This run uses the IHP SG13G2 PDK with a modified .lib file. The gates' delay, capacitance and power values were changed, so the results differ from those of the original IHP SG13G2. The other PDK files (.lef, .gds, wire RC) are unchanged.

File: src/rtl/mem_arbiter.sv
// Two-port arbiter sharing one backing memory port between instruction and data requesters.
// Requests are registered towards memory; single-beat responses route back combinationally.
package mem_pkg;

  typedef struct packed {
    logic        mem_valid;
    logic        mem_fence;
    logic        mem_instr;
    logic [31:0] mem_addr;
    logic [31:0] mem_wdata;
    logic [3:0]  mem_wstrb;
  } mem_in_type;

  typedef struct packed {
    logic [31:0] mem_rdata;
    logic        mem_ready;
  } mem_out_type;

endpackage

module mem_arbiter
  import mem_pkg::*;
#(
  parameter int unsigned max_burst = 4
) (
  input  logic        clk,
  input  logic        rst,
  input  mem_in_type  imem_in,
  output mem_out_type imem_out,
  input  mem_in_type  dmem_in,
  output mem_out_type dmem_out,
  input  mem_out_type mem_out,
  output mem_in_type  mem_in
);

  localparam logic [3:0] CNT_MAX = 4'(max_burst);
  localparam logic       PORT_I  = 1'b0;

  typedef enum logic {IDLE, BUSY} state_t;

  state_t      state_reg;
  mem_in_type  req_reg;
  logic        owner_reg;
  logic        last_reg;
  logic [3:0]  cnt_reg;

  logic        grant_next;
  logic [3:0]  cnt_next;
  mem_in_type  port_req [2];
  mem_out_type port_rsp [2];

  assign port_req[0] = imem_in;
  assign port_req[1] = dmem_in;
  assign imem_out    = port_rsp[0];
  assign dmem_out    = port_rsp[1];
  assign mem_in      = req_reg;

  // Port index 1 is the data side, so a lone data request selects it directly.
  always_comb begin
    grant_next = dmem_in.mem_valid;
    if (imem_in.mem_valid && dmem_in.mem_valid) begin
      grant_next = (cnt_reg == CNT_MAX) ? ~last_reg : last_reg;
    end
    cnt_next = (cnt_reg >= CNT_MAX) ? CNT_MAX : cnt_reg + 4'd1;
  end

  always_ff @(posedge clk or posedge rst) begin
    if (rst) begin
      state_reg <= IDLE;
      req_reg   <= '0;
      owner_reg <= PORT_I;
      last_reg  <= PORT_I;
      cnt_reg   <= '0;
    end else begin
      case (state_reg)
        IDLE: begin
          if (imem_in.mem_valid || dmem_in.mem_valid) begin
            req_reg           <= port_req[grant_next];
            req_reg.mem_valid <= 1'b1;
            owner_reg         <= grant_next;
            state_reg         <= BUSY;
          end
        end
        BUSY: begin
          if (mem_out.mem_ready) begin
            req_reg.mem_valid <= 1'b0;
            state_reg         <= IDLE;
            if (owner_reg == last_reg) begin
              cnt_reg <= cnt_next;
            end else begin
              cnt_reg  <= 4'd1;
              last_reg <= owner_reg;
            end
          end
        end
        default: state_reg <= IDLE;
      endcase
    end
  end

  // Only the current owner sees the memory response, and only while a transaction is open.
  generate
    for (genvar gi = 0; gi < 2; gi++) begin : g_rsp
      logic hit;
      assign hit          = (state_reg == BUSY) && (owner_reg == 1'(gi)) && mem_out.mem_ready;
      assign port_rsp[gi] = hit ? mem_out : '0;
    end
  endgenerate

endmodule

File: config.mk
export PLATFORM = ihp-sg13g2
export DESIGN_NAME = mem_arbiter
export DESIGN_NICKNAME = d
export VERILOG_FILES = /design/src/rtl/mem_arbiter.sv
export SDC_FILE = /design/constraint.sdc
export NUM_CORES = 1
export LEC_CHECK = 0
export BUFFER_PORTS_ARGS = -buffer_cell sg13g2_buf_2
export CORE_ASPECT_RATIO = 0.8
export CORE_MARGIN = 20
export CORE_UTILIZATION = 46
export DETAILED_ROUTE_END_ITERATION = 6
export GPL_ROUTABILITY_DRIVEN = 0
export LIB_FILES = /design/modified/sg13g2_stdcell_typ_1p20V_25C.lib
export PLACE_DENSITY = 0.86
export SYNTH_ARGS = -nofsm -noshare
export SYNTH_HDL_FRONTEND = slang
export SYNTH_SLANG_ARGS = --single-unit
File: constraint.sdc
create_clock -name clk -period 1.6 [get_ports clk]
set_clock_uncertainty 0.2 [all_clocks]
set_input_delay 0.08 -clock clk [delete_from_list [all_inputs] [get_ports clk]]
set_output_delay 0.08 -clock clk [all_outputs]
set_load 0.05 [all_outputs]
File: ihp-sg13g2_excerpts/config.mk
# From ihp-sg13g2/config.mk (excerpt)
# A value set with ?= is a default, which the design's own settings replace.
export DONT_USE_CELLS += \
sg13g2_lgcp_1 \
sg13g2_sighold \
sg13g2_slgcp_1 \
sg13g2_dfrbp_2
export IO_PLACER_V ?= Metal2
export IO_PLACER_H ?= Metal3
export CORE_MARGIN ?= 17.5
export PLACE_DENSITY ?= 0.65
export MIN_ROUTING_LAYER    ?= Metal2
export MAX_ROUTING_LAYER    ?= Metal5
File: ihp-sg13g2_excerpts/tech.lef
# From ihp-sg13g2/lef/sg13g2_tech.lef (excerpt)
LAYER Metal1
  TYPE ROUTING ;
  DIRECTION HORIZONTAL ;
  PITCH 0.42 ;
  WIDTH 0.16 ;
END Metal1
LAYER Metal2
  TYPE ROUTING ;
  DIRECTION VERTICAL ;
  PITCH 0.48 ;
  WIDTH 0.20 ;
END Metal2
LAYER Metal3
  TYPE ROUTING ;
  DIRECTION HORIZONTAL ;
  PITCH 0.42 ;
  WIDTH 0.20 ;
END Metal3
LAYER Metal4
  TYPE ROUTING ;
  DIRECTION VERTICAL ;
  PITCH 0.48 ;
  WIDTH 0.20 ;
END Metal4
LAYER Metal5
  TYPE ROUTING ;
  DIRECTION HORIZONTAL ;
  PITCH 0.42 ;
  WIDTH 0.20 ;
END Metal5
# From ihp-sg13g2/lef/sg13g2_stdcell.lef (excerpt)
SITE CoreSite
  CLASS CORE ;
  SIZE 0.48 BY 3.78 ;
END CoreSite
File: ihp-sg13g2_excerpts/setRC.tcl
# From ihp-sg13g2/setRC.tcl (excerpt)
# Resistance in kohm and capacitance in pF, per um of wire. Final timing uses extracted values instead.
set_layer_rc -layer Metal2 -resistance 2.53519E-03 -capacitance 1.69121E-04
set_layer_rc -layer Metal3 -resistance 1.54329E-03 -capacitance 1.82832E-04
set_layer_rc -layer Metal4 -resistance 6.31424E-04 -capacitance 1.66454E-04
set_layer_rc -layer Metal5 -resistance 6.84051E-04 -capacitance 8.57431E-05
set_wire_rc -signal -resistance 2.07259E-03 -capacitance 1.73072E-04
set_wire_rc -clock -resistance 2.48603E-03 -capacitance 1.44812E-04
File: ihp-sg13g2_excerpts/modified/cells.lib
/* Modified .lib (not the original IHP SG13G2 values) */
/* Excerpt of the modified library that the flow read. It holds, for a selection of cell families,
   the type with the most instances after synthesis (run 1). It also covers part of the worst setup
   path after layout (run 1). Some of that path's arcs have their delay table, with only the index
   points near the path's slews and loads. Of an arc's conditions, only those that set its delay on
   the path are kept. The other tables are samples, cut to their first index points. Everything else
   is left out. */
/* /design/modified/sg13g2_stdcell_typ_1p20V_25C.lib (modified) */
library (sg13g2_stdcell_typ_1p20V_25C) {
  delay_model : table_lookup;
  capacitive_load_unit (1,pf);
  leakage_power_unit : "1pW";
  time_unit : "1ns";
  voltage_unit : "1V";
  nom_voltage : 1.2;
  power_lut_template (POWER_7x7ds1) {
    variable_1 : input_transition_time;
    variable_2 : total_output_net_capacitance;
  }
  lu_table_template (TIMING_DELAY_7x7ds1) {
    variable_1 : input_net_transition;
    variable_2 : total_output_net_capacitance;
  }
  power_lut_template (passive_POWER_7x1ds1) {
    variable_1 : input_transition_time;
  }
  cell (sg13g2_a21oi_1) {
    area : 9.072;
    cell_leakage_power : 56.0937;
    pin (Y) {
      direction : "output";
      function : "!((A1*A2)+B1)";
    }
    pin (A1) {
      direction : "input";
      capacitance : 0.00295364;
    }
    pin (A2) {
      direction : "input";
      capacitance : 0.0029885;
    }
    pin (B1) {
      direction : "input";
      capacitance : 0.00282072;
    }
  }
  cell (sg13g2_a22oi_1) {
    area : 10.8486;
    pin (Y) {
      direction : "output";
      function : "!((A1*A2)+(B1*B2))";
      timing () {
        related_pin : "B2";
        timing_sense : negative_unate;
        timing_type : combinational;
        when : "(A1 * !A2)";
        cell_fall (TIMING_DELAY_7x7ds1) {
          index_1 ("0.174, 0.3294, 0.6408");
          index_2 ("0.001, 0.0234");
          values ( \
            "0.0511834, 0.142504", \
            "0.0645714, 0.181507", \
            "0.083283, 0.239374" \
          );
        }
      }
    }
    pin (A1) {
      direction : "input";
      capacitance : 0.00304154;
    }
    pin (A2) {
      direction : "input";
      capacitance : 0.00303378;
    }
    pin (B1) {
      direction : "input";
      capacitance : 0.00297711;
    }
    pin (B2) {
      direction : "input";
      capacitance : 0.00295508;
    }
  }
  cell (sg13g2_and2_1) {
    area : 9.072;
    pin (X) {
      direction : "output";
      function : "(A*B)";
      timing () {
        related_pin : "A";
        timing_sense : positive_unate;
        timing_type : combinational;
        cell_fall (TIMING_DELAY_7x7ds1) {
          index_1 ("0.0186, 0.0966");
          index_2 ("0.001, 0.0234, 0.039");
          values ( \
            "0.0496148, 0.0988222, 0.129555", \
            "0.079145, 0.129579, 0.160436" \
          );
        }
      }
    }
    pin (A) {
      direction : "input";
      capacitance : 0.00231373;
    }
    pin (B) {
      direction : "input";
      capacitance : 0.00230787;
    }
  }
  cell (sg13g2_and4_1) {
    area : 14.5152;
    cell_leakage_power : 88.1072;
    pin (X) {
      direction : "output";
      function : "(A*B*C*D)";
      internal_power () {
        related_pin : "D";
        rise_power (POWER_7x7ds1) {
          index_1 ("0.0186, 0.0966");
          index_2 ("0.001, 0.0234");
          values ( \
            "0.0163877, 0.0167733", \
            "0.0160691, 0.016554" \
          );
        }
      }
    }
    pin (A) {
      direction : "input";
      capacitance : 0.00215649;
    }
    pin (B) {
      direction : "input";
      capacitance : 0.00227117;
    }
    pin (C) {
      direction : "input";
      capacitance : 0.00226698;
    }
    pin (D) {
      direction : "input";
      capacitance : 0.00227423;
    }
  }
  cell (sg13g2_buf_1) {
    area : 7.2576;
    pin (X) {
      direction : "output";
      function : "A";
      timing () {
        related_pin : "A";
        timing_sense : positive_unate;
        timing_type : combinational;
        cell_fall (TIMING_DELAY_7x7ds1) {
          index_1 ("0.0186, 0.0966");
          index_2 ("0.0234, 0.039");
          values ( \
            "0.0917073, 0.121358", \
            "0.120816, 0.150522" \
          );
        }
      }
    }
    pin (A) {
      direction : "input";
      capacitance : 0.00178808;
    }
  }
  cell (sg13g2_buf_2) {
    area : 9.072;
    pin (X) {
      direction : "output";
      function : "A";
      timing () {
        related_pin : "A";
        timing_sense : positive_unate;
        timing_type : combinational;
        cell_fall (TIMING_DELAY_7x7ds1) {
          index_1 ("0.0966, 0.174, 0.3294");
          index_2 ("0.001, 0.0468, 0.078");
          values ( \
            "0.0827294, 0.136127, 0.166066", \
            "0.103005, 0.158021, 0.188091", \
            "0.131609, 0.190669, 0.22069" \
          );
        }
      }
    }
    pin (A) {
      direction : "input";
      capacitance : 0.00206922;
    }
  }
  cell (sg13g2_buf_8) {
    area : 23.5872;
    cell_leakage_power : 339.418;
    pin (X) {
      direction : "output";
      function : "A";
    }
    pin (A) {
      direction : "input";
      capacitance : 0.00676697;
    }
  }
  cell (sg13g2_dfrbpq_1) {
    area : 48.9888;
    cell_leakage_power : 331.835;
    pin (Q) {
      direction : "output";
      function : "IQ";
      timing () {
        related_pin : "CLK";
        timing_sense : non_unate;
        timing_type : rising_edge;
        cell_fall (TIMING_DELAY_7x7ds1) {
          index_1 ("0.0186, 0.0966");
          index_2 ("0.001, 0.0234");
          values ( \
            "0.148114, 0.200753", \
            "0.184218, 0.236979" \
          );
        }
      }
    }
    pin (CLK) {
      direction : "input";
      capacitance : 0.00279738;
      internal_power () {
        rise_power (passive_POWER_7x1ds1) {
          index_1 ("0.0186, 0.0966");
          values ( \
            "0.0146922, 0.0141785" \
          );
        }
      }
    }
    pin (D) {
      direction : "input";
      capacitance : 0.00143382;
    }
    pin (RESET_B) {
      direction : "input";
      capacitance : 0.00513753;
    }
    ff (IQ,IQN) {
      clear : "RESET_B'";
      clocked_on : "CLK";
      next_state : "D";
    }
  }
  cell (sg13g2_dlygate4sd3_1) {
    area : 16.3296;
    pin (X) {
      direction : "output";
      function : "A";
      timing () {
        related_pin : "A";
        timing_sense : positive_unate;
        timing_type : combinational;
        cell_fall (TIMING_DELAY_7x7ds1) {
          index_1 ("0.0186, 0.0966");
          index_2 ("0.001, 0.0234, 0.039");
          values ( \
            "0.305091, 0.371494, 0.405047", \
            "0.341764, 0.408147, 0.44126" \
          );
        }
      }
    }
    pin (A) {
      direction : "input";
      capacitance : 0.00118638;
    }
  }
  cell (sg13g2_inv_1) {
    area : 5.4432;
    cell_leakage_power : 38.432;
    pin (Y) {
      direction : "output";
      function : "!(A)";
      timing () {
        related_pin : "A";
        timing_sense : negative_unate;
        timing_type : combinational;
        cell_rise (TIMING_DELAY_7x7ds1) {
          index_1 ("0.0186, 0.0966, 0.174");
          index_2 ("0.001, 0.0234, 0.039");
          values ( \
            "0.0164518, 0.0679175, 0.10251", \
            "0.0318667, 0.101903, 0.137874", \
            "0.0395674, 0.128824, 0.16899" \
          );
        }
      }
    }
    pin (A) {
      direction : "input";
      capacitance : 0.00203589;
    }
  }
  cell (sg13g2_nand3b_1) {
    area : 12.7008;
    cell_leakage_power : 84.7501;
    pin (Y) {
      direction : "output";
      function : "!(!A_N*B*C)";
      timing () {
        related_pin : "A_N";
        timing_sense : positive_unate;
        timing_type : combinational;
        cell_rise (TIMING_DELAY_7x7ds1) {
          index_1 ("0.0186, 0.0966, 0.174");
          index_2 ("0.001, 0.0234, 0.039");
          values ( \
            "0.0422791, 0.092015, 0.125381", \
            "0.0680272, 0.11825, 0.151729", \
            "0.0843789, 0.134942, 0.168465" \
          );
        }
      }
      internal_power () {
        related_pin : "C";
        rise_power (POWER_7x7ds1) {
          index_1 ("0.0186, 0.0966");
          index_2 ("0.001, 0.0234");
          values ( \
            "0.00318617, 0.00320835", \
            "0.00291982, 0.00307305" \
          );
        }
      }
    }
    pin (A_N) {
      direction : "input";
      capacitance : 0.00148912;
    }
    pin (B) {
      direction : "input";
      capacitance : 0.00199197;
    }
    pin (C) {
      direction : "input";
      capacitance : 0.00200319;
    }
  }
  cell (sg13g2_nor2b_1) {
    area : 9.072;
    cell_leakage_power : 97.6935;
    pin (Y) {
      direction : "output";
      function : "!(A+!B_N)";
    }
    pin (A) {
      direction : "input";
      capacitance : 0.0020172;
    }
    pin (B_N) {
      direction : "input";
      capacitance : 0.00156349;
    }
  }
  cell (sg13g2_nor4_1) {
    area : 10.8864;
    pin (Y) {
      direction : "output";
      function : "!(A+B+C+D)";
      timing () {
        related_pin : "C";
        timing_sense : negative_unate;
        timing_type : combinational;
        cell_rise (TIMING_DELAY_7x7ds1) {
          index_1 ("0.0186, 0.0966, 0.174");
          index_2 ("0.001, 0.0234");
          values ( \
            "0.083963, 0.313511", \
            "0.104547, 0.335733", \
            "0.11915, 0.356786" \
          );
        }
      }
    }
    pin (A) {
      direction : "input";
      capacitance : 0.00206086;
    }
    pin (B) {
      direction : "input";
      capacitance : 0.00207207;
    }
    pin (C) {
      direction : "input";
      capacitance : 0.00205091;
    }
    pin (D) {
      direction : "input";
      capacitance : 0.00195449;
    }
  }
  cell (sg13g2_o21ai_1) {
    area : 9.072;
    cell_leakage_power : 69.652;
    pin (Y) {
      direction : "output";
      function : "!((A1+A2)*B1)";
      timing () {
        related_pin : "A1";
        timing_sense : negative_unate;
        timing_type : combinational;
        cell_rise (TIMING_DELAY_7x7ds1) {
          index_1 ("0.0186, 0.0966, 0.174");
          index_2 ("0.001, 0.0234");
          values ( \
            "0.0768677, 0.257171", \
            "0.109651, 0.294437", \
            "0.130967, 0.32633" \
          );
        }
      }
    }
    pin (A1) {
      direction : "input";
      capacitance : 0.00266352;
    }
    pin (A2) {
      direction : "input";
      capacitance : 0.00263907;
    }
    pin (B1) {
      direction : "input";
      capacitance : 0.00253561;
    }
  }
  cell (sg13g2_or4_1) {
    area : 14.5152;
    cell_leakage_power : 81.9119;
    pin (X) {
      direction : "output";
      function : "(A+B+C+D)";
      timing () {
        related_pin : "A";
        timing_sense : positive_unate;
        timing_type : combinational;
        cell_rise (TIMING_DELAY_7x7ds1) {
          index_1 ("0.0186, 0.0966, 0.174");
          index_2 ("0.001, 0.0234, 0.039");
          values ( \
            "0.0655235, 0.133075, 0.175935", \
            "0.107311, 0.174714, 0.217588", \
            "0.136187, 0.204788, 0.247506" \
          );
        }
      }
    }
    pin (A) {
      direction : "input";
      capacitance : 0.00170798;
    }
    pin (B) {
      direction : "input";
      capacitance : 0.00164812;
    }
    pin (C) {
      direction : "input";
      capacitance : 0.0016265;
    }
    pin (D) {
      direction : "input";
      capacitance : 0.00157231;
    }
  }
  cell (sg13g2_xor2_1) {
    area : 14.5152;
    cell_leakage_power : 160.791;
    pin (X) {
      direction : "output";
      function : "(A^B)";
      timing () {
        related_pin : "A";
        timing_sense : non_unate;
        timing_type : combinational;
        cell_rise (TIMING_DELAY_7x7ds1) {
          index_1 ("0.0186, 0.0966, 0.174");
          index_2 ("0.001, 0.0234");
          values ( \
            "0.0634243, 0.20592", \
            "0.0943268, 0.241668", \
            "0.113238, 0.27176" \
          );
        }
      }
    }
    pin (A) {
      direction : "input";
      capacitance : 0.00442386;
    }
    pin (B) {
      direction : "input";
      capacitance : 0.00395442;
    }
  }
}
(results with the modified .lib)
## After elaboration in Yosys (flattened, before gate mapping)

Index checks and enable logic that the tools add are counted.

| word-level totals | value |
|---|---|
| flip-flop bits (word level) | 78 |
| bits of input ports | 177 |
| output and inout port bits | 137 |
| word-level logic and storage cells | 47 |

| operators by class | value |
|---|---|
| $add $sub $neg | 1 |
| $lt $le $gt $ge | 2 |
| equality and inequality tests | 4 |
| multiplexer cells | 15 |
| bitwise gates (word level) | 5 |
| reduce and logical (&&, ||, !) cells | 10 |

Operators with widths:

| operator | number |
|---|---|
| two-way mux 70 bit | 3 |
| two-way mux 71 bit | 1 |
| two-way mux 33 bit | 2 |
| two-way mux 4 bit | 2 |
| AND reduction 2 bit | 3 |
| logical AND 1 bit | 5 |
| two-way mux 1 bit | 5 |
| adder 4 x 1 -> 4 bit (second input constant) | 1 |
| equality test 4 x 3 -> 1 bit (second input constant) | 1 |
| greater-or-equal comparator 4 x 3 -> 1 bit (second input constant) | 1 |
| inequality test 2 bit (second input constant) | 2 |
| inverter 1 bit | 4 |
| case mux 1 bit (2 select lines) | 2 |
| AND reduction 3 bit | 1 |
| greater-or-equal comparator 2 bit (second input constant) | 1 |
| inverter 1 -> 2 bit | 1 |
| equality test 1 bit | 1 |
| logical OR 1 bit | 1 |

## Logic depth before layout (Yosys ltp)

Gate-level depths: netlist (run 1).

| depth | value |
|---|---|
| word-level depth | 9 |
| depth in mapped cells | 8 |
| gate-level depth less buffers | 4 |

## Worst setup path after synthesis (run 1)

Ideal clock, no wire load.

| path | value |
|---|---|
| path type | register to output |
| from | register state_reg |
| to | output port dmem_out[14] (netlist name) |
| data arrival time | 0.781 ns |
| required time | 1.320 ns |
| setup slack | 0.539 ns |
| stages on the path, launching flop included | 8 |
| buffers on the path | 4 |
| cell sequence | dfrbpq_1 > buf_8 > and2_1 > buf_2 > and2_1 > buf_4 > buf_8 > and2_1 |

RTL lines:

| what | RTL line | RTL |
|---|---|---|
| start: declaration | 41 | `state_t state_reg;` |
| start signal: assignment | 69 | `state_reg <= IDLE;` |
| start signal: assignment | 81 | `state_reg <= BUSY;` |
| start signal: assignment | 87 | `state_reg <= IDLE;` |
| end: declaration | 31 | `output mem_out_type dmem_out,` |

## Worst setup path after layout (run 1)

| path | value |
|---|---|
| from | register last_reg |
| to | register req_reg, in the netlist mem_in[64] |

| between the ends | value |
|---|---|
| cells in the longest elaborated chain, start to end | 7 |

Ends and longest elaborated chain:

| what | RTL line | RTL |
|---|---|---|
| start: declaration | 44 | `logic last_reg;` |
| start signal: assignment | 92 | `last_reg <= owner_reg;` |
| inverter 1 bit | 62 | `grant_next = (cnt_reg == CNT_MAX) ? ~last_reg : last_reg;` |
| two-way mux 1 bit (*) | 62 |  |
| two-way mux 1 bit (*) | 61 | `if (imem_in.mem_valid && dmem_in.mem_valid) begin` |
| inverter 1 -> 2 bit (not written as such) (*) | 78 | `req_reg <= port_req[grant_next];` |
| two-way mux 70 bit (not written as such) (*) (3 in a row) | 78 |  |
| end signal: assignment | 78 |  |
| end: declaration | 42 | `mem_in_type req_reg;` |

Every way passes the cells marked *; elsewhere a longest branch is shown, timed or not. The select of a mux whose other input is x is not followed.
A chain may end at the register's enable or synchronous reset.

## The excerpt's cells in the synthesized netlist (run 1)

Cells by type:

| cell | number | total area (um^2) |
|---|---|---|
| dfrbpq_1 | 77 | 3,772.1 |
| inv_1 | 76 | 413.7 |
| a21oi_1 | 72 | 653.2 |
| a22oi_1 | 71 | 770.3 |
| nor2b_1 | 71 | 644.1 |
| and4_1 | 70 | 1,016.1 |
| nand3b_1 | 70 | 889.1 |
| nor4_1 | 69 | 751.2 |
| and2_1 | 67 | 607.8 |
| buf_8 | 34 | 802.0 |
| buf_1 | 28 | 203.2 |
| buf_2 | 24 | 217.7 |
| o21ai_1 | 6 | 54.4 |
| or4_1 | 1 | 14.5 |
| xor2_1 | 1 | 14.5 |
| other types (13) | 111 | 1,337.2 |
| all cells | 848 | 12,161.1 |

## Cell delays on the worst setup path of the routed design (run 1)

Loads are pin plus wire capacitance. Wire resistance can move a delay away from a plain table lookup.

| launch | value |
|---|---|
| path type | register to register |
| launch clock arrival | 0.2169 ns |

Arc by arc:

| cell | arc | transitions | wire delay to the input (ns) | slew at the input (ns) | output load (pF) | arc delay (ns) | arrival at the output (ns) |
|---|---|---|---|---|---|---|---|
| dfrbpq_1 | CLK -> Q | rise -> fall | 0.0000 | 0.0216 | 0.0148 | 0.1819 | 0.3988 |
| and2_1 | A -> X | fall -> fall | 0.0000 | 0.0514 | 0.0342 | 0.1327 | 0.5316 |
| buf_2 | A -> X | fall -> fall | 0.0002 | 0.0985 | 0.0422 | 0.1307 | 0.6625 |
| buf_1 | A -> X | fall -> fall | 0.0012 | 0.0664 | 0.0287 | 0.1195 | 0.7832 |
| and4_1 | D -> X | fall -> fall | 0.0002 | 0.0807 | 0.0067 | 0.1078 | 0.8912 |
| nor4_1 | C -> Y | fall -> rise | 0.0001 | 0.0303 | 0.0104 | 0.1835 | 1.0748 |
| a22oi_1 | B2 -> Y | rise -> fall | 0.0002 | 0.1940 | 0.0060 | 0.0742 | 1.1492 |
| dlygate4sd3_1 | A -> X | fall -> fall | 0.0001 | 0.0630 | 0.0069 | 0.3434 | 1.4927 |

| at the end point | value |
|---|---|
| data arrival time | 1.4928 ns |
| required time | 1.5030 ns |
| setup slack | 0.0102 ns |

(results with the modified .lib)
==> results of run 1 <==
-- placed cells by master, fill, tap and decap left out, types with 2 or more instances in the layout --
cell           instances
and2_1                66
and4_1                70
nor4_1                66
buf_2                338
nand3b_1              70
inv_1                 76
dlygate4sd3_1        148
nor2b_1               71
buf_16                16
a22oi_1               71
a21oi_1               72
dfrbpq_1              77
buf_1                163
nand3_1                3
nor2_1                 2
buf_4                  4
nor4_2                 4
nand4_1               70
o21ai_1                6
-- power by group through the flow --
stage / registers [mW] / logic (mW) / clock network [mW]
after global routing: 4.54 / 5.01 / 2.88
after detailed placement: 4.49 / 4.04 / 0
after global placement: 4.48 / 3.95 / 0
final: 4.51 / 4.75 / 2.79
after CTS: 4.48 / 4.58 / 2.79
after floorplan: 5.29 / 2.38 / 0
-- timing repair --
item	in CTS	in global routing
resized for setup	0	21
endpoints found under the setup margin	0	41
hold buffers	148	0
setup buffers	0	5
hold endpoints to repair	80	0
-- area by class of cell --
class	count	area share [%]
timing repair buffer	650	37.09
multi-input combinational	581	35.27
sequential	77	20.94
clock buffer	20	4.402
inverter	76	2.297
-- through the flow --
step / setup slack, ns / util, %
6_report: 0.01020 / 70.99
4_1_cts: 0.0009072 / 70.56
5_1_grt: -0.05312 / 70.99
2_1_floorplan: 0.03969 / -
3_5_place_dp: 0.2541 / 57.91
3_3_place_gp: 0.3218 / 57.91
-- critical path, stage by stage, from the launching register on --
cell and delay, ns:
dfrbpq_1 0.18, and2_1 0.13, buf_2 0.13, buf_1 0.12
and4_1 0.11, nor4_1 0.18, a22oi_1 0.07, dlygate4sd3_1 0.34
-- metal layers --
layer	vias up	global-route usage, %
Metal5	-	0
Metal4	6	1.161
Metal3	588	21.08
Metal2	4267	34.84
Metal1	4282	-
-- cell families (layout without fill, tap and decap cells) --
kind of cell	after synthesis	in the layout	synth area share (%)
buf+inv	190	746	17.05
simple gates	430	430	39.55
xor+xnor	1	1	0.1194
flops	77	77	31.02
compound gates	150	150	12.26
-- final timing paths --
| kind | start | endpoint | depth (start not counted) | slack, ns |
|---|---|---|---|---|
| setup / recovery | last_reg | mem_in[64] | 7 | 0.01 |
| hold / removal | dmem_in[70] | mem_in[3] | 5 | 0.04 |
| setup reg to reg | last_reg | mem_in[64] | 7 | 0.01 |
| hold reg to reg | mem_in[44] | mem_in[44] | 2 | 0.06 |
| max in group asynchronous | rst | mem_in[48] | 5 | 0.45 |
| min in group asynchronous | rst | mem_in[15] | 3 | 0.27 |
==> metrics.cfg, run 1 <==
[sta]
timing.hold.ws_ns = 0.04024
fin_crit_sh_pct = 99.36
worst_pin_slew_ns = 0.2154
fanout_violations = 1
layout_min_cycle_time_ns = 1.590
report.final.hold_viol_count = 0
finalSetupTns_ns = 0
maxSlewViolCount = 0
finalSetupViolations = 0
fmax_mhz = 629.0
slew_headroom_pct = 91.41

[place]
port_buffers = 313
dp.cells = 1231
place_area_sq_mm = 0.01469
hpwlAfterDp_mm = 30.45

[hold_path]
worstHoldPathType = in2reg

[yosys]
post-synth-top-count-cell = dfrbpq_1
syn_area_per_cell_sq_um = 14.34
synth_area_sq_mm = 0.01216
syn-num-nets = 1025
yosysWarnings = 1
seq_area_frac_synth_pct = 31.02
ys_top_cells_by_count = dfrbpq_1, inv_1, a21oi_1
synth_ff_type = dfrbpq_1
synth.top_cell.area_share_pct = 31.02
synthTopCellsByArea = dfrbpq_1, and4_1, nand3b_1
yosysUniqueCellTypes = 28
ys_ff_latch = 77
yosysTopAreaCell = dfrbpq_1
synthCells = 848

[route]
drc = 0
vias = 9143
drt-pass1-iter-count = 5
first_iter_violations = 811
dr_wl_metal3_mm = 19.24
viasPerCell = 6.512
routedLengthmetal2_mm = 21.11
drtAntennaViolNets = 0
wl_per_cell_um = 31.30
highest_layer = Metal5
wirelength_mm = 43.95
routed-wl-metal4_mm = 3.568

[clock_network]
clock_tree.root_cell = buf_8
clk_pin_slew_worst_paths_ns = 0.02
cts_tree = done
cts_buffers = 17
clkSinkCount = 77
cts_max_path_buffers = 2
htreeDepth = 4
clk_latency_ns = 0.22

[final_layout]
drive_above_1_share_pct = 26.21
area_delta_synth_final_pct = 48.09
seq_area_sq_mm = 0.003772
multi_input_area_sq_mm = 0.006354
nFillCells = 1101
largest_reg_flops = 71
nNetsFinal = 1580
final_area_sq_mm = 0.01801
layout.cells.non_filler = 1404
antennaDiodeCount = 0

[critical_path]
worstSetupPathType = reg2reg
cp_data_required_time_ns = 1.50
critPathLaunchType = flip-flop
endpoint_kind = flip-flop
path_max_fanout = 8
arrival_ns = 1.49

[power_and_ir_drop]
p_comb_share_pct = 39.4
power_frac_clock_pct = 23.1
power.total_mw = 12.04
power_density_mw_per_mm2 = 668.6
ir_drop_v = 0.01154
swShare_pct = 27.73
p_switching_mw = 3.340
seqPwrFrac_pct = 37.4
p_int_mw = 8.704
p_leak_nw = 310.4

[global_route]
antenna_found_initial = 0
grt.overflow.total = 0
grt_util_all_layers_pct = 13.85
grt_max_degree = 17
first_global_vias = 8860
grt_pass1_wl_mm = 65.06

[die]
chipWidth_um = 221.8
die_h_um = 185.4
design.portCount = 314
num_rows = 37
core_sq_mm = 0.02538
tap_cells = 0
dieArea_sq_mm = 0.04113
start_util_pct = 47.93

[run_status]
status = finished, violations left
violations = max-fanout violations

[flow_run]
cap_viol_max_count = 0

No activity file was read; power rests on OpenSTA's default activity.
==> inputs of run 2 (changes only) <==
--- a/config.mk
+++ b/config.mk
@@ -8,11 +8,11 @@
 export BUFFER_PORTS_ARGS = -buffer_cell sg13g2_buf_2
 export CORE_ASPECT_RATIO = 0.8
 export CORE_MARGIN = 20
-export CORE_UTILIZATION = 46
+export CORE_UTILIZATION = 51
 export DETAILED_ROUTE_END_ITERATION = 6
 export GPL_ROUTABILITY_DRIVEN = 0
 export LIB_FILES = /design/modified/sg13g2_stdcell_typ_1p20V_25C.lib
-export PLACE_DENSITY = 0.86
+export PLACE_DENSITY = 0.9
 export SYNTH_ARGS = -nofsm -noshare
 export SYNTH_HDL_FRONTEND = slang
 export SYNTH_SLANG_ARGS = --single-unit
==> constraint.sdc (replaced) <==
create_clock -name clk -period 1.8 [get_ports clk]
set_clock_uncertainty 0.2 [all_clocks]
set_input_delay 0.09 -clock clk [delete_from_list [all_inputs] [get_ports clk]]
set_output_delay 0.09 -clock clk [all_outputs]
set_load 0.05 [all_outputs]
(results with the modified .lib)
==> run 2 against run 1 <==
Effect of this change:
- sequential power is 11% lower
- combinational power fell by 4%
- die area is 7.9% lower
- highest routed layer unchanged
- via count rose by 2.8%
- maximum frequency is 9.5% lower
- register-to-register slack improved by 0.03 ns
- first-iteration DRC count up 4.1%
- largest cell class unchanged
- the flow still finishes with violations (max-fanout violations)
- critical endpoint is now mem_in[60]
- worst hold slack got worse by 0.034 ns
- non-clock buffer count is 12 lower
==> metrics.cfg, run 2 (synthesis gave the netlist of run 1 again) <==
[die]
die_h_um = 178.1
tap_cells = 0
design.portCount = 314
num_rows = 35
core_sq_mm = 0.02280
start_util_pct = 53.35
dieArea_sq_mm = 0.03788
chipWidth_um = 212.7

[clock_network]
cts_buffers = 17
cts_tree = done
clk_pin_slew_worst_paths_ns = 0.02
clk_latency_ns = 0.22
postCtsSetupRepairBufs = 0
clkSinkCount = 77
htreeDepth = 4
cts_max_path_buffers = 2
clock_tree.root_cell = buf_8

[global_route]
grt_pass1_wl_mm = 67.13
grt_max_degree = 17
grt.overflow.total = 0
grt_util_all_layers_pct = 15.77
first_global_vias = 8940
antenna_found_initial = 0

[route]
wirelength_mm = 45.71
drt-pass1-iter-count = 5
vias = 9399
drtAntennaViolNets = 0
wl_per_cell_um = 32.84
first_iter_violations = 844
drc = 0
viasPerCell = 6.752

[final_layout]
largest_reg_flops = 71
antennaDiodeCount = 0
drive_above_1_share_pct = 24.71
nNetsFinal = 1568
mostFrequentLayoutCell = buf_2
area_delta_synth_final_pct = 46.30
layout_common_cells = buf_2, buf_1, dlygate4sd3_1, dfrbpq_1, inv_1

[critical_path]
crit_start = last_reg
path_max_fanout = 8
endpoint_kind = flip-flop
worstSetupPathType = reg2reg
reg2reg_from = last_reg
slowest_delay_ns = 0.34
slowest_stage = dlygate4sd3_1
crit_chain = buf_2 -> buf_1 -> buf_1 -> buf_1 -> nand3b_1 -> a21oi_1 -> nor4_1 -> a22oi_1 -> dlygate4sd3_1
cp_data_required_time_ns = 1.71
cpMostUsedCell = buf_1
arrival_ns = 1.67
critPathLaunchType = flip-flop

[power_and_ir_drop]
p_comb_share_pct = 41.3
ir_drop_v = 0.007995
p_leak_nw = 247.3
p_int_mw = 7.984
power_frac_clock_pct = 22.3
seqPwrFrac_pct = 36.4
power_density_mw_per_mm2 = 619.6
swShare_pct = 27.58
p_switching_mw = 3.041

[place]
hpwlAfterDp_mm = 31.02
port_buffers = 313

[sta]
timing.hold.ws_ns = 0.005756
maxSlewViolCount = 0
grt_setup_unrepaired = no
fin_crit_sh_pct = 97.61
slew_headroom_pct = 90.50
worst_pin_slew_ns = 0.2381
fmax_mhz = 569.2
layout_min_cycle_time_ns = 1.757
fanout_violations = 1
finalSetupViolations = 0
report.final.hold_viol_count = 0
finalSetupTns_ns = 0

[flow_run]
cap_viol_max_count = 0

[run_status]
violations = max-fanout violations
status = finished, violations left

[hold_path]
hp-start = dmem_in[70]
worstHoldPathType = in2reg

-- run 2: what timing repair did --
action                     CTS  global route
hold buffers               142             0
setup endpoints to repair    0             5
resized for setup            0             3
hold endpoints to repair    75             0
-- run 2: final timing paths --
path | depth (start not counted) | to | slack [ns]
min | 4 | state_reg | 0.006
max reg2reg | 9 | mem_in[60] | 0.04
max | 9 | mem_in[60] | 0.04
min in group asynchronous | 2 | mem_in[63] | 0.03
max in group asynchronous | 4 | state_reg | 0.92
min reg2reg | 2 | mem_in[70] | 0.07
-- run 2: power by group through the flow --
stage	registers [mW]	clock network, mW	logic (mW)
finish	4.02	2.46	4.55
floorplan	4.70	0	2.12
CTS	3.99	2.45	4.39
global route	4.04	2.54	4.76
detailed placement	4.00	0	3.59
global placement	3.98	0	3.50
-- run 2: stage by stage --
stage / cell area [sq um] / setup slack [ns] / utilization [%] / power [mW] / std cells
after floorplan: 12160 / 0.2297 / - / 6.821 / 848
after global placement: 14680 / 0.4859 / 64.39 / 7.485 / 1230
after detailed placement: 14680 / 0.4640 / 64.39 / 7.589 / 1230
after CTS: 17790 / 0.06803 / 78.03 / 10.83 / 1392
after global routing: 17800 / 0.001831 / 78.06 / 11.35 / 1392
final: 17800 / 0.04301 / 78.06 / 11.03 / 1392
-- run 2: area by class of cell --
class | instances | area [sq um]
Inverter | 76 | 413.7
Multi-Input combinational cell | 581 | 6318
Fill cell | 856 | 5002
Timing Repair Buffer | 638 | 6499
Sequential cell | 77 | 3772
Clock buffer | 20 | 792.9
-- run 2: critical path, delay by kind of cell, from the launching register on --
kind	cells	cell delay (ns)
simple gates	2	0.32
buf+inv	5	0.85
flops	1	0.17
compound gates	2	0.10
-- run 2: layer usage --
layer	track usage (%)	share of wire, %	up-vias	wire length, um
Metal1	-	-	4267	-
Metal2	40.31	46	4346	21060
Metal3	23.47	43	763	19820
Metal4	1.591	10	23	4762
Metal5	0	0.14	-	63
==> inputs of run 3 (changes only) <==
--- a/config.mk
+++ b/config.mk
@@ -5,14 +5,17 @@
 export SDC_FILE = /design/constraint.sdc
 export NUM_CORES = 1
 export LEC_CHECK = 0
+export ABC_AREA = 1
 export BUFFER_PORTS_ARGS = -buffer_cell sg13g2_buf_2
+export CELL_PAD_IN_SITES_DETAIL_PLACEMENT = 2
+export CELL_PAD_IN_SITES_GLOBAL_PLACEMENT = 2
 export CORE_ASPECT_RATIO = 0.8
 export CORE_MARGIN = 20
-export CORE_UTILIZATION = 51
+export CORE_UTILIZATION = 26
 export DETAILED_ROUTE_END_ITERATION = 6
 export GPL_ROUTABILITY_DRIVEN = 0
 export LIB_FILES = /design/modified/sg13g2_stdcell_typ_1p20V_25C.lib
-export PLACE_DENSITY = 0.9
+export PLACE_DENSITY = 0.88
 export SYNTH_ARGS = -nofsm -noshare
 export SYNTH_HDL_FRONTEND = slang
 export SYNTH_SLANG_ARGS = --single-unit
(results with the modified .lib)
==> run 3 against run 2 <==
Effect of this change:
- the run still ends with max-fanout violations unresolved
- final cell count shrank 9.6%
- synthesized cell count shrank 12%
- global-route usage decreased by 6.0 points
- utilization fell by 35 points
- sequential power grew 16%
- wire length is 13% lower
- flip-flop and latch count stayed put
- critical path type unchanged
- largest cell class unchanged
- highest routed layer is now Metal4
==> metrics.cfg, run 3 <==
[yosys]
synth.top_cell.area_share_pct = 39.76
yosysTopAreaCell = dfrbpq_1
syn_area_per_cell_sq_um = 12.73
synthTopCellsByArea = dfrbpq_1, nand2_2, nand3_1
yosysUniqueCellTypes = 18
synth_area_sq_mm = 0.009487
post-synth-top-count-cell = inv_1
synthCells = 745
syn-num-nets = 922
synth_ff_type = dfrbpq_1
yosysWarnings = 1
seq_area_frac_synth_pct = 39.76
ys_ff_latch = 77
ys_top_cells_by_count = inv_1, nand3_1, nand2_2

[die]
core_sq_mm = 0.03545
die_h_um = 210.9
num_rows = 44
design.portCount = 314
dieArea_sq_mm = 0.05347
start_util_pct = 26.77
chipWidth_um = 253.6
tap_cells = 0

[critical_path]
reg2regPathDepth = 11
cp_data_required_time_ns = 1.72
path_buf_inv = 4
cpLargestDelayFamily = buffers and inverters
slowest_stage = dlygate4sd3_1
reg2reg_slack_ns = 0.20
endpoint_kind = flip-flop
path_max_fanout = 6
reg2reg_to = mem_in[31]
critPathLaunchType = flip-flop
slowest_delay_ns = 0.36
worstSetupPathType = reg2reg
reg2reg_from = cnt_reg[0]
arrival_ns = 1.51
crit_chain = nor2_2 -> nand2_1 -> nand2_1 -> nand3_1 -> buf_1 -> buf_1 -> buf_1 -> nand3_1 -> nand3_1 -> dlygate4sd3_1 -> nand2_2

[hold_path]
worstHoldPathType = reg2reg
holdPathStages = 2
hp-start = mem_in[5]
holdPathEnd = mem_in[5]

[place]
hpwlAfterDp_mm = 29.36
port_buffers = 313

[route]
vias = 6361
drt-pass1-iter-count = 4
first_iter_violations = 329
viasPerCell = 5.052
wirelength_mm = 39.92
wl_per_cell_um = 31.71
drtAntennaViolNets = 0
drc = 0

[sta]
finalSetupViolations = 0
report.final.hold_viol_count = 0
layout_min_cycle_time_ns = 1.596
fin_crit_sh_pct = 88.66
timing.hold.ws_ns = 0.05503
fmax_mhz = 626.6
grt_setup_unrepaired = no
fanout_violations = 1
maxSlewViolCount = 0
slew_headroom_pct = 91.67
finalSetupTns_ns = 0
worst_pin_slew_ns = 0.2089

[clock_network]
clkSinkCount = 77
clock_tree.root_cell = buf_8
postCtsSetupRepairBufs = 0
htreeDepth = 4
clk_pin_slew_worst_paths_ns = 0.02
cts.repair.resized = 0
cts_max_path_buffers = 2
postCtsHoldBufs = 141
clk_latency_ns = 0.21
cts_buffers = 17
cts_tree = done

[final_layout]
nFillCells = 2450
drive_above_1_share_pct = 38.05
largest_reg_flops = 71
antennaDiodeCount = 0
mostFrequentLayoutCell = buf_2
nNetsFinal = 1435
area_delta_synth_final_pct = 61.54
layout_common_cells = buf_2, inv_1, nand3_1, dlygate4sd3_1, nand2_2

[global_route]
grt.overflow.total = 0
grt_util_all_layers_pct = 9.809
first_global_vias = 7214
grt_max_degree = 17
grt_pass1_wl_mm = 58.98
antenna_found_initial = 0

[power_and_ir_drop]
ir_drop_v = 0.01109
power_density_mw_per_mm2 = 765.7
p_leak_nw = 626.4

[flow_run]
cap_viol_max_count = 0

[run_status]
status = finished, violations left
violations = max-fanout violations

run 3: cell types whose count changed in the layout (fill, tap and decap cells not counted), sizes merged, moves of 69 or more:
cell	previous run	this run
nand4	70	0
nor2b	71	0
nor4	70	0
nand2	2	216
a21oi	72	3
nand3	3	143
a22oi	71	0
nand3b	70	0
buf	516	419
inv	76	183
and4	70	0
run 3: cells by family after synthesis:
logic type	after synthesis	synth area share [%]
AOI/OAI and AO/OA	8	0.7650
xor gates and xnor gates	1	0.1530
buffers and inverters	229	18.21
DFF	77	39.76
muxes	1	0.1912
and+or+nand+nor	429	40.93
run 3: stage by stage:
| step | util, % | total power, mW | std cells | cell area, sq um | worst slack [ns] |
|---|---|---|---|---|---|
| detailed placement | 34.51 | 8.653 | 1098 | 12230 | 0.5039 |
| floorplan | - | 7.325 | 745 | 9488 | 0.2297 |
| finish | 43.24 | 11.74 | 1259 | 15330 | 0.2041 |
| global route | 43.24 | 12.18 | 1259 | 15330 | 0.07110 |
| global placement | 34.51 | 8.546 | 1098 | 12230 | 0.5989 |
| CTS | 43.24 | 11.70 | 1259 | 15330 | 0.2180 |
run 3: metal layers:
metal | vias to the layer above | global-route usage, % | wire (um)
Metal1 | 3281 | - | -
Metal2 | 3005 | 27.52 | 24390
Metal3 | 75 | 13.15 | 14790
Metal4 | 0 | 0.2354 | 737
Metal5 | - | 0 | 0
run 3: final cells by class:
cell class	instances	area [sq um]	area share [%]
Inverter	183	999.7	6.523
Clock buffer	20	792.9	5.173
Multi-Input combinational cell	439	3988	26.02
Timing Repair Buffer	540	5773	37.67
Sequential cell	77	3772	24.61
run 3: worst min-delay path, delay by kind of cell (launching register included):
family           cells  cell delay, ns
DFF                  1            0.16
and+or+nand+nor      2            0.06
run 3: worst max path at each step:
stage,slack (ns),depth (start not counted),to,from
2_1_floorplan,0.23,1,cnt_reg[0],rst
3_3_place_gp,0.60,8,mem_in[40],dmem_in[70]
3_5_place_dp,0.50,8,mem_in[35],dmem_in[70]
4_1_cts,0.22,9,mem_in[62],state_reg
5_1_grt,0.07,9,mem_in[62],state_reg
6_report,0.20,11,mem_in[31],cnt_reg[0]
run 3: power breakdown:
part	total, mW	internal, mW	switching (mW)
Combinational	4.61	1.98	2.62
Clock	2.46	1.90	0.562
Sequential	4.67	4.40	0.267
